[src/rtl/mul_pkg.sv]
// mul_pkg: operation encoding, FSM states and iteration counts for the shift-add multiplier.
package mul_pkg;
    typedef enum logic [1:0] {MUL, MULH, MULHSU, MULHU} mul_op;
    typedef enum logic [1:0] {S_IDLE, S_CAL, S_FINAL} mul_state_e;
    localparam int MUL_ITER_D = 64;
    localparam int MUL_ITER_W = 32;
    function automatic logic [63:0] abs64(input logic [63:0] x);
        return x[63] ? -x : x;
    endfunction
endpackage

[src/rtl/mul.sv]
// mul: iterative radix-2 shift-add multiplier for RV64M (MUL/MULH/MULHSU/MULHU/MULW).
module mul
    import mul_pkg::*;
#(
    parameter int XLEN      = 64,
    parameter bit ZERO_SKIP = 1'b1
) (
    input  logic            clock,
    input  logic            reset,
    input  logic [XLEN-1:0] in1,
    input  logic [XLEN-1:0] in2,
    input  logic            mul_word,
    input  logic            en,
    input  mul_op           op,
    output logic [XLEN-1:0] out,
    output logic            out_valid,
    input  logic            out_ready
);
    mul_state_e        state_q, state_d;
    logic [XLEN-1:0]   a_q, a_d;
    logic [2*XLEN-1:0] prod_q, prod_d;
    logic [5:0]        cnt_q, cnt_d;
    logic              neg_q, neg_d, word_q, word_d, high_q, high_d;
    logic [XLEN-1:0]   cap_a, cap_b;
    logic              cap_neg, last;
    logic [XLEN:0]     sum;
    logic [2*XLEN-1:0] p;

    always_comb begin
        cap_a   = mul_word ? {32'b0, in1[31:0]} : (op == MULHU) ? in1 : abs64(in1);
        cap_b   = mul_word ? {32'b0, in2[31:0]} : (op == MULHU || op == MULHSU) ? in2 : abs64(in2);
        cap_neg = !mul_word && ((op == MULHSU) ? in1[63] : (op != MULHU) && (in1[63] ^ in2[63]));
        sum     = {1'b0, prod_q[2*XLEN-1:XLEN]} + (prod_q[0] ? {1'b0, a_q} : '0);
        last    = cnt_q == (word_q ? 6'(MUL_ITER_W - 1) : 6'(MUL_ITER_D - 1));
    end

    always_comb begin
        state_d = state_q;
        a_d     = a_q;
        prod_d  = prod_q;
        cnt_d   = cnt_q;
        neg_d   = neg_q;
        word_d  = word_q;
        high_d  = high_q;
        if (!en) begin
            state_d = S_IDLE;
            a_d     = '0;
            prod_d  = '0;
            cnt_d   = '0;
            neg_d   = 1'b0;
            word_d  = 1'b0;
            high_d  = 1'b0;
        end else begin
            case (state_q)
                S_IDLE: begin
                    a_d    = cap_a;
                    prod_d = {{XLEN{1'b0}}, cap_b};
                    cnt_d  = '0;
                    neg_d  = cap_neg;
                    word_d = mul_word;
                    high_d = !mul_word && (op != MUL);
                    if (ZERO_SKIP && (cap_a == '0 || cap_b == '0)) begin
                        prod_d  = '0;
                        state_d = S_FINAL;
                    end else begin
                        state_d = S_CAL;
                    end
                end
                S_CAL: begin
                    prod_d  = {sum, prod_q[XLEN-1:1]};
                    cnt_d   = cnt_q + 6'd1;
                    state_d = last ? S_FINAL : S_CAL;
                end
                S_FINAL: state_d = out_ready ? S_IDLE : S_FINAL;
                default: state_d = S_IDLE;
            endcase
        end
    end

    always_ff @(posedge clock or negedge reset) begin
        if (!reset) begin
            state_q <= S_IDLE;
            a_q     <= '0;
            prod_q  <= '0;
            cnt_q   <= '0;
            neg_q   <= 1'b0;
            word_q  <= 1'b0;
            high_q  <= 1'b0;
        end else begin
            state_q <= state_d;
            a_q     <= a_d;
            prod_q  <= prod_d;
            cnt_q   <= cnt_d;
            neg_q   <= neg_d;
            word_q  <= word_d;
            high_q  <= high_d;
        end
    end

    // After 32 iterations the 64-bit word product sits in prod[95:32]; its low half is prod[63:32].
    always_comb begin
        p         = neg_q ? -prod_q : prod_q;
        out       = word_q ? {{32{prod_q[63]}}, prod_q[63:32]}
                  : high_q ? p[2*XLEN-1:XLEN] : p[XLEN-1:0];
        out_valid = state_q == S_FINAL;
    end
endmodule

[config.mk]
export PLATFORM = ihp-sg13g2
export DESIGN_NAME = mul
export DESIGN_NICKNAME = d
export VERILOG_FILES = /design/src/rtl/mul_pkg.sv /design/src/rtl/mul.sv
export SDC_FILE = /design/constraint.sdc
export NUM_CORES = 1
export LEC_CHECK = 0
export ABC_AREA = 1
export BUFFER_PORTS_ARGS = -buffer_cell sg13g2_buf_2
export CORE_MARGIN = 18
export CORE_UTILIZATION = 33
export CTS_CLUSTER_DIAMETER = 80
export DETAILED_ROUTE_END_ITERATION = 10
export PLACE_DENSITY_LB_ADDON = 0.25
export SLEW_MARGIN = 30
export SYNTH_ARGS = -nofsm -noshare
export SYNTH_HDL_FRONTEND = slang
export SYNTH_SLANG_ARGS = --single-unit
export TNS_END_PERCENT = 30
[constraint.sdc]
create_clock -name clock -period 11.3 [get_ports clock]
set_clock_uncertainty 0.15 [all_clocks]
set_input_delay 2.26 -clock clock [delete_from_list [all_inputs] [get_ports clock]]
set_output_delay 2.26 -clock clock [all_outputs]
set_load 0.02 [all_outputs]
## Yosys cells after proc, flatten, opt, wreduce, memory -nomap -nowiden

Cells that the tools add are included.

| cells by class | value |
|---|---|
| bitwise gates (word level) | 1 |
| eq/ne operators | 8 |
| reduce and logical (&&, ||, !) cells | 10 |
| add/subtract/negate cells | 5 |
| multiplexer cells | 30 |

Operators by type and width:

| kind | count |
|---|---|
| 64-bit 2-to-1 mux | 12 |
| 128-bit 2-to-1 mux | 2 |
| 128-bit one-hot mux with 2 select lines | 1 |
| 64-bit logical NOT | 2 |
| 128-bit negator | 1 |
| 64-bit negator | 2 |
| 64-bit by 64-bit adder with 65-bit output | 1 |
| 6-bit 2-to-1 mux | 2 |
| 6-bit one-hot mux with 2 select lines | 1 |
| 2-bit 2-to-1 mux | 4 |
| 1-bit 2-to-1 mux | 7 |
| 6-bit by 1-bit adder with 6-bit output (second input constant) | 1 |
| 2-bit equality test (second input constant) | 3 |
| 6-bit equality test | 1 |
| 2-bit one-hot mux with 3 select lines | 1 |
| 1-bit logical AND | 3 |
| 3-bit by 1-bit != test with 1-bit output (second input constant) | 1 |
| 2-bit by 1-bit equality test with 1-bit output (second input constant) | 1 |
| 2-bit logical NOT | 1 |
| 1-bit logical OR | 2 |
| 2-bit by 1-bit != test with 1-bit output (second input constant) | 1 |
| 2-bit != test (second input constant) | 1 |
| 2-bit nonzero test | 1 |
| 1-bit logical NOT | 1 |
| 1-bit XOR | 1 |

| storage, ports and cells | value |
|---|---|
| word-level logic and storage cells | 61 |
| register bits after elaboration | 203 |
| output and inout port bits | 65 |

## Longest topological paths before layout

Gate-level depths: netlist of the first run.

| depth | value |
|---|---|
| word-level depth | 9 |
| gate-level depth with buffers | 48 |

## Least setup slack after synthesis of the first run

No wires, ideal clock.

| timing path | value |
|---|---|
| path kind | reg2out |
| start | register prod_q[0] |
| end | output port out[63] |
| path buffers | 4 |
| setup slack | 5215 ps |
| data required time | 8890 ps |
| arrival time | 3675 ps |
| stages on the path, launching flop included | 49 |
| path through | dfrbpq_1 buf_8 nor2_2 nand3_1 nor2_2 nand2_2 nor2_2 nand3_1 nor2_2 nand2_2 nor2_2 nand2_2 nor2_2 nand3b_1 nor2_2 nand2_2 nor2_2 inv_2 (+13 left out) nor2_2 and2_1 buf_8 nand2_2 nor2b_2 nand2_2 nor2_2 buf_8 nand2_2 inv_4 nand2_2 nand2_2 nand2_2 nor2_2 nand2b_2 nand2_2 nand2_2 nand2_2 |

| on the way | value |
|---|---|
| longest elaborated chain between the ends | 4 |

RTL lines:

| item | line | RTL |
|---|---|---|
| from (decl) | mul.sv:21 | `logic [2*XLEN-1:0] prod_q, prod_d;` |
| from (signal assigned) | mul.sv:92 | `prod_q <= prod_d;` |
| 128-bit negator | mul.sv:102 | `p = neg_q ? -prod_q : prod_q;` |
| 128-bit 2-to-1 mux | mul.sv:102 |  |
| 64-bit 2-to-1 mux | mul.sv:104 | `: high_q ? p[2*XLEN-1:XLEN] : p[XLEN-1:0];` |
| 64-bit 2-to-1 mux | mul.sv:103 | `out = word_q ? {{32{prod_q[63]}}, prod_q[63:32]}` |
| to (decl) | mul.sv:15 | `output logic [XLEN-1:0] out,` |

No other way between the ends.

## Worst setup path in the final report of the first run

| timing path | value |
|---|---|
| start | register prod_q[1] |
| end | output port out[45] |

The elaborated chain is that of the path after synthesis.

==> results of run 1 <==
==> layout by cell type, fill, tap and decap left out, types with 33 or more instances in the layout <==
cell and count:
dfrbpq_1 203, nand2_1 340, buf_1 247, o21ai_1 357
nor2_1 312, buf_2 199, nand3b_1 58, a21oi_1 501
buf_16 34, nor3_1 127, inv_1 437, nand2_2 42
nand3_1 194, xnor2_1 53, nand2b_1 56, nand4_1 79
nor2_2 33
==> registers in the layout, indices dropped and copies added (netlist names) <==
signal   count
a_q         64
cnt_q        6
high_q       1
neg_q        1
prod_q     128
state_q      2
word_q       1
==> metal layers <==
layer | vias up | routed length (µm)
Metal1 | 11300 | -
Metal2 | 10100 | 50900
Metal3 | 599 | 46700
Metal4 | 6 | 4490
Metal5 | - | 30
==> logic make-up after synthesis <==
group                     after synthesis  synth area share, %
DFF                                   203                 27.7
and+or+nand+nor                      1338                 32.4
buffers and inverters                 727                 13.5
xor gates and xnor gates               78                 3.15
AOI/OAI and AO/OA                     908                 23.3
==> per-stage QoR <==
step           cells  total power (W)  setup WS (ns)  hold WS, ns  cell area, µm²
2_1_floorplan   3254          0.00130           5.22        0.117           36000
3_3_place_gp    3421          0.00147           3.86        0.131           37200
3_5_place_dp    3421          0.00147           3.78        0.129           37200
4_1_cts         3461          0.00214           4.05        0.137           38800
5_1_grt         3461          0.00222           3.41        0.160           38800
6_report        3461          0.00214           3.94        0.138           38800
==> how the worst max path moves through the flow <==
stage | end | slack (ns) | depth (start not counted)
6_report | out[45] | 3.94 | 41
4_1_cts | out[45] | 4.05 | 41
5_1_grt | prod_q[9] | 3.41 | 41
3_5_place_dp | prod_q[11] | 3.78 | 41
3_3_place_gp | prod_q[10] | 3.86 | 41
2_1_floorplan | out[63] | 5.22 | 48
==> power by group <==
part	internal, W	total (W)	switching (W)
sequential	0.00103	0.00107	0.0000335
combinational	0.000130	0.000397	0.000267
clock	0.000441	0.000680	0.000235
total	0.00160	0.00214	0.000535
==> final cells by class <==
cell class	instances	area share, %
clock buffer	34	3.98
clock inverter	6	0.131
timing repair buffer	446	9.28
multi-input combinational	2324	54.6
inverter	448	6.39
sequential	203	25.6
==> critical path: cells and delay by family, from the launching register on <==
kind | cells | cell delay [ns]
buffers and inverters | 3 | 0.17
DFF | 1 | 0.22
AOI/OAI and AO/OA | 2 | 0.42
and+or+nand+nor | 36 | 3.86
==> results.txt, run 1 <==
Core Region: 0.108 mm²
first-pass GRT wire length: 153000 µm
Clock H-tree levels: 2
Hold Crit Depth: 2
Hold Crit Endpoint: cnt_q[4]
Clock Latency Late Sink: 0.26 ns
post-synth top area share: 27.7%
share of cells above drive strength 1: 9.91%
gpl congestion: 0.522
die area: 0.134 mm²
area taken by multi-input logic gates: 0.0212 mm²
TNS Setup: 0 ns
peak per-stage delay on the critical path: 0.26 ns
status: finished, final reports clean
Mapped Cells: 3254
worst-case reg-to-reg path depth: 44
CP arrival: 4.95 ns
Max-slew headroom: 59.7%
# DRC: 0
Critical-path top delay cell: o21ai_1
unrepaired setup endpoints after global routing: no
setup violators final: 0
CP Max Fanout: 7
Metal3 usage: 16.2%
worst hold path class: reg -> reg
CTS Buf Count: 33
Critical Path Most Common Cell: nand2_2
DRT Pass-1 Iters: 5
Worst setup SP type: flop
ant diodes: 0
grt ovf: 0
Post-Syn Area: 0.0360 mm²
max-fanout violation count: 0
Top-Level Pins: 200
largest net degree at the start of global routing: 9
n_taps: 0
Crit Path Category: reg -> out
Global Route Metal4 Usage: 0.0786%
Total GRT Usage: 9.74%
register area: 0.00994 mm²
Yosys Warn Count: 1
effective utilization at floorplan: 33.2%
syn_nets: 3389
die width: 366 µm
vias in the first global route: 21.6k
Area growth syn-to-layout: 7.86%
Final min period: 7.36 ns
CP required: 8.89 ns
Root Buffer: buf_16
Area contributors post-synth: dfrbpq_1 (28%), a21oi_1 (13%), o21ai_1 (9.0%), nand2_1 (6.9%), inv_1 (6.6%)
Post-CTS Setup Bufs: 0
CTS Hold Bufs: 0
HP Start: cnt_q[4]
power per cell area: 55.2 mW/mm²
most instantiated cells after synthesis: a21oi_1 (501), inv_1 (435), o21ai_1 (357), nand2_1 (340), nor2_1 (312)
Top Usage Layer GRT: Metal2
Critical R2R Capture: prod_q[126]
num rows: 87
Fill cells: 7432
Metal2 usage: 23.3%
final-report hold violation count: 0
number of library cell types mapped by synthesis: 36
RR Startpoint: prod_q[0]
Synth area leader: dfrbpq_1
post-cts resize count: 0
Leak: 4450 nW
Die Ht: 366 µm
routed len/inst: 29.5 µm
Clk pin slew, worst setup/hold paths: 0.03 ns
Critical Path Sink Type: output port
Synth Flop Type: dfrbpq_1
VDD IR max: 0.00242 V
Slew Viols, Final: 0
post-synthesis sequential area ratio: 27.7%
max cap viols: 0
Final Util: 35.8%
Final period util: 65.1%
detailed placement HPWL: 86600 µm
CTS tree: built
R2R setup slack: 7.01 ns
clk sinks: 203
Worst-Margin Slew: 1.01 ns
worst setup path startpoint: prod_q[1]
routed vias: 22.0k
Syn Area/Cell: 11.0 µm²
Final nets: 3591
fmax: 0.136 GHz
initial antenna violation count: 0
flops & latches, synth: 203
top-count cell post-synth: a21oi_1
Port Buffer Count: 199
DRT antenna net count: 0
initial drt markers: 1375
drt total wl: 102000 µm
clk buf depth: 3
via-per-instance ratio: 6.35
No activity file was read; power rests on OpenSTA's default activity.
==> inputs of run 2 (changes only) <==
Settings changed: ABC_AREA 1 to 0.
Clock period 11.3 ns to 7.4 ns, I/O delays scaled along.
==> run 2 against run 1 <==
Power rose by 64%; first-iteration DRC count is 25% lower; routed wire length rose by 1.1%; critical path type unchanged; critical endpoint is now out[61].
==> results.txt, run 2 <==
# DRC: 0
share of cells above drive strength 1: 7.97%
clock network power share: 35.6%
largest net degree at the start of global routing: 9
post-cts resize count: 0
Root Buffer: buf_16
post-synth top area share: 26.2%
number of library cell types mapped by synthesis: 30
wl on Metal2: 48200 µm
unrepaired setup endpoints after global routing: no
CP arrival: 3.57 ns
Area growth syn-to-layout: 5.95%
Pint: 0.00264 W
final-report hold violation count: 0
Worst setup SP type: flop
worst hold path class: reg -> reg
status: finished, final reports clean
Post-CTS Setup Bufs: 0
num rows: 89
Yosys Warn Count: 1
fmax: 0.192 GHz
Metal4 wire length: 3800 µm
Post-Syn Area: 0.0380 mm²
Port Buffer Count: 199
initial antenna violation count: 1
drt total wl: 103000 µm
CP Max Fanout: 8
Top-Level Pins: 200
RR Startpoint: prod_q[0]
Synth Flop Type: dfrbpq_1
Final nets: 3347
commonest non-fill, non-tap cell in the layout: o21ai_1
grt ovf: 0
syn_nets: 3306
effective utilization at floorplan: 33.4%
Leak: 4730 nW
Synth area leader: dfrbpq_1
vias in the first global route: 21.4k
Gate power share: 17.4%
gpl congestion: 0.545
CTS Buf Count: 38
Slew Viols, Final: 0
top-count cell post-synth: buf_1
Core Region: 0.114 mm²
Clock H-tree levels: 3
Worst-Margin Slew: 0.721 ns
max cap viols: 0
setup violators final: 0
sw power: 0.000858 W
DP Cell Count: 3172
Total GRT Usage: 9.25%
CP required: 5.77 ns
DRT Pass-1 Iters: 5
power per cell area: 87.0 mW/mm²
routed vias: 21.1k
largest registers: prod_q (128), a_q (64), cnt_q (6)
commonest cells after routing, fill and taps aside: o21ai_1 (423), nand2_1 (342), buf_1 (277), nor2_1 (228), xnor2_1 (224)
end point of the critical path: out[61]
Clock Latency Late Sink: 0.27 ns
Area contributors post-synth: dfrbpq_1 (26%), o21ai_1 (10%), xnor2_1 (8.6%), buf_1 (8.3%), nand2_1 (6.5%)
DR WL Metal3: 51200 µm
flops & latches, synth: 203
TNS Setup: 0 ns
worst-case reg-to-reg path depth: 18
max reg flops: 128
max-fanout violation count: 0
die area: 0.141 mm²
Flop pwr share: 47.0%
routed len/inst: 32.0 µm
n_taps: 0
Final period util: 70.3%
Final min period: 5.20 ns
via-per-instance ratio: 6.54
Critical Path Sink Type: output port
fin cells: 3224
initial drt markers: 1033
worst setup path startpoint: prod_q[0]
Die Ht: 375 µm
Syn Area/Cell: 12.0 µm²
post-synthesis sequential area ratio: 26.2%
first-pass GRT wire length: 153000 µm
Crit Path Category: reg -> out
die width: 375 µm
largest reg by FF count: prod_q
R2R setup slack: 3.72 ns
detailed placement HPWL: 85900 µm
DRT antenna net count: 0
Final Util: 35.3%
Mapped Cells: 3171
VDD IR max: 0.00480 V
CTS Hold Bufs: 0
most instantiated cells after synthesis: buf_1 (436), o21ai_1 (423), nand2_1 (342), nor2_1 (228), xnor2_1 (224)
Sw Ratio: 24.5%
CTS tree: built
Critical R2R Capture: prod_q[124]
Max-slew headroom: 71.3%
ant diodes: 0
Clk pin slew, worst setup/hold paths: 0.02 ns
clk sinks: 203
clk buf depth: 3
==> run 2: per-stage QoR <==
| stage | total power [W] | area, µm² | hold WS, ns | setup WS, ns |
|---|---|---|---|---|
| detailed placement | 0.00227 | 38300 | 0.131 | 2.00 |
| CTS | 0.00351 | 40300 | 0.137 | 2.11 |
| global placement | 0.00227 | 38300 | 0.125 | 2.07 |
| floorplan | 0.00203 | 38000 | 0.122 | 3.14 |
| finish | 0.00351 | 40300 | 0.138 | 2.20 |
| global route | 0.00363 | 40300 | 0.147 | 1.90 |
==> run 2: cell type report <==
type / count / area, µm²
timing repair buffer: 476 / 3820
fill: 7738 / 73700
clock buffer: 43 / 1950
sequential: 203 / 9940
clock inverter: 9 / 65.3
inverter: 130 / 708
multi-input combinational: 2363 / 23800
==> run 2: how the worst min path moves through the flow <==
stage,to,cells after the start,from
after floorplan,cnt_q[2],1,cnt_q[2]
after global placement,a_q[25],2,a_q[25]
after detailed placement,a_q[25],2,a_q[25]
after CTS,a_q[25],2,a_q[25]
after global routing,a_q[25],2,a_q[25]
final,a_q[25],2,a_q[25]
==> run 2: critical path, stage by stage (launching register included) <==
cell	delay, ns
dfrbpq_1	0.23
or4_1	0.28
or4_1	0.28
nor4_2	0.27
nand4_1	0.18
buf_1	0.21
nor4_2	0.22
and4_1	0.25
nand3_1	0.25
or4_1	0.35
or2_1	0.15
or2_1	0.11
o21ai_1	0.10
xor2_1	0.09
o21ai_1	0.17
buf_2	0.15
==> run 2: kinds of logic (layout without fill, tap and decap cells) <==
group                  count (synthesis)  in the layout  share of synthesized area, %
AO/OA/AOI/OAI                        843            843                          21.8
XOR/XNOR                             374            374                          14.3
buffers and inverters                605            658                          11.2
flip-flops                           203            203                          26.2
multiplexers                          14             14                         0.668
AND/OR/NAND/NOR                     1132           1132                          25.9
==> run 2: power groups by stage <==
stage | sequential, W | clock, W | combinational, W
floorplan | 0.00159 | 0 | 0.000433
global placement | 0.00166 | 0 | 0.000613
detailed placement | 0.00166 | 0 | 0.000611
CTS | 0.00165 | 0.00125 | 0.000614
global route | 0.00166 | 0.00130 | 0.000675
finish | 0.00165 | 0.00125 | 0.000610
==> run 2: layer usage <==
layer | vias to the layer above | global-route usage [%] | share of wire (%)
Metal3 | 416 | 16.6 | 50
Metal4 | 6 | 0.350 | 3.7
Metal1 | 10800 | - | -
Metal2 | 9849 | 20.3 | 47
Metal5 | - | 0 | 0.012
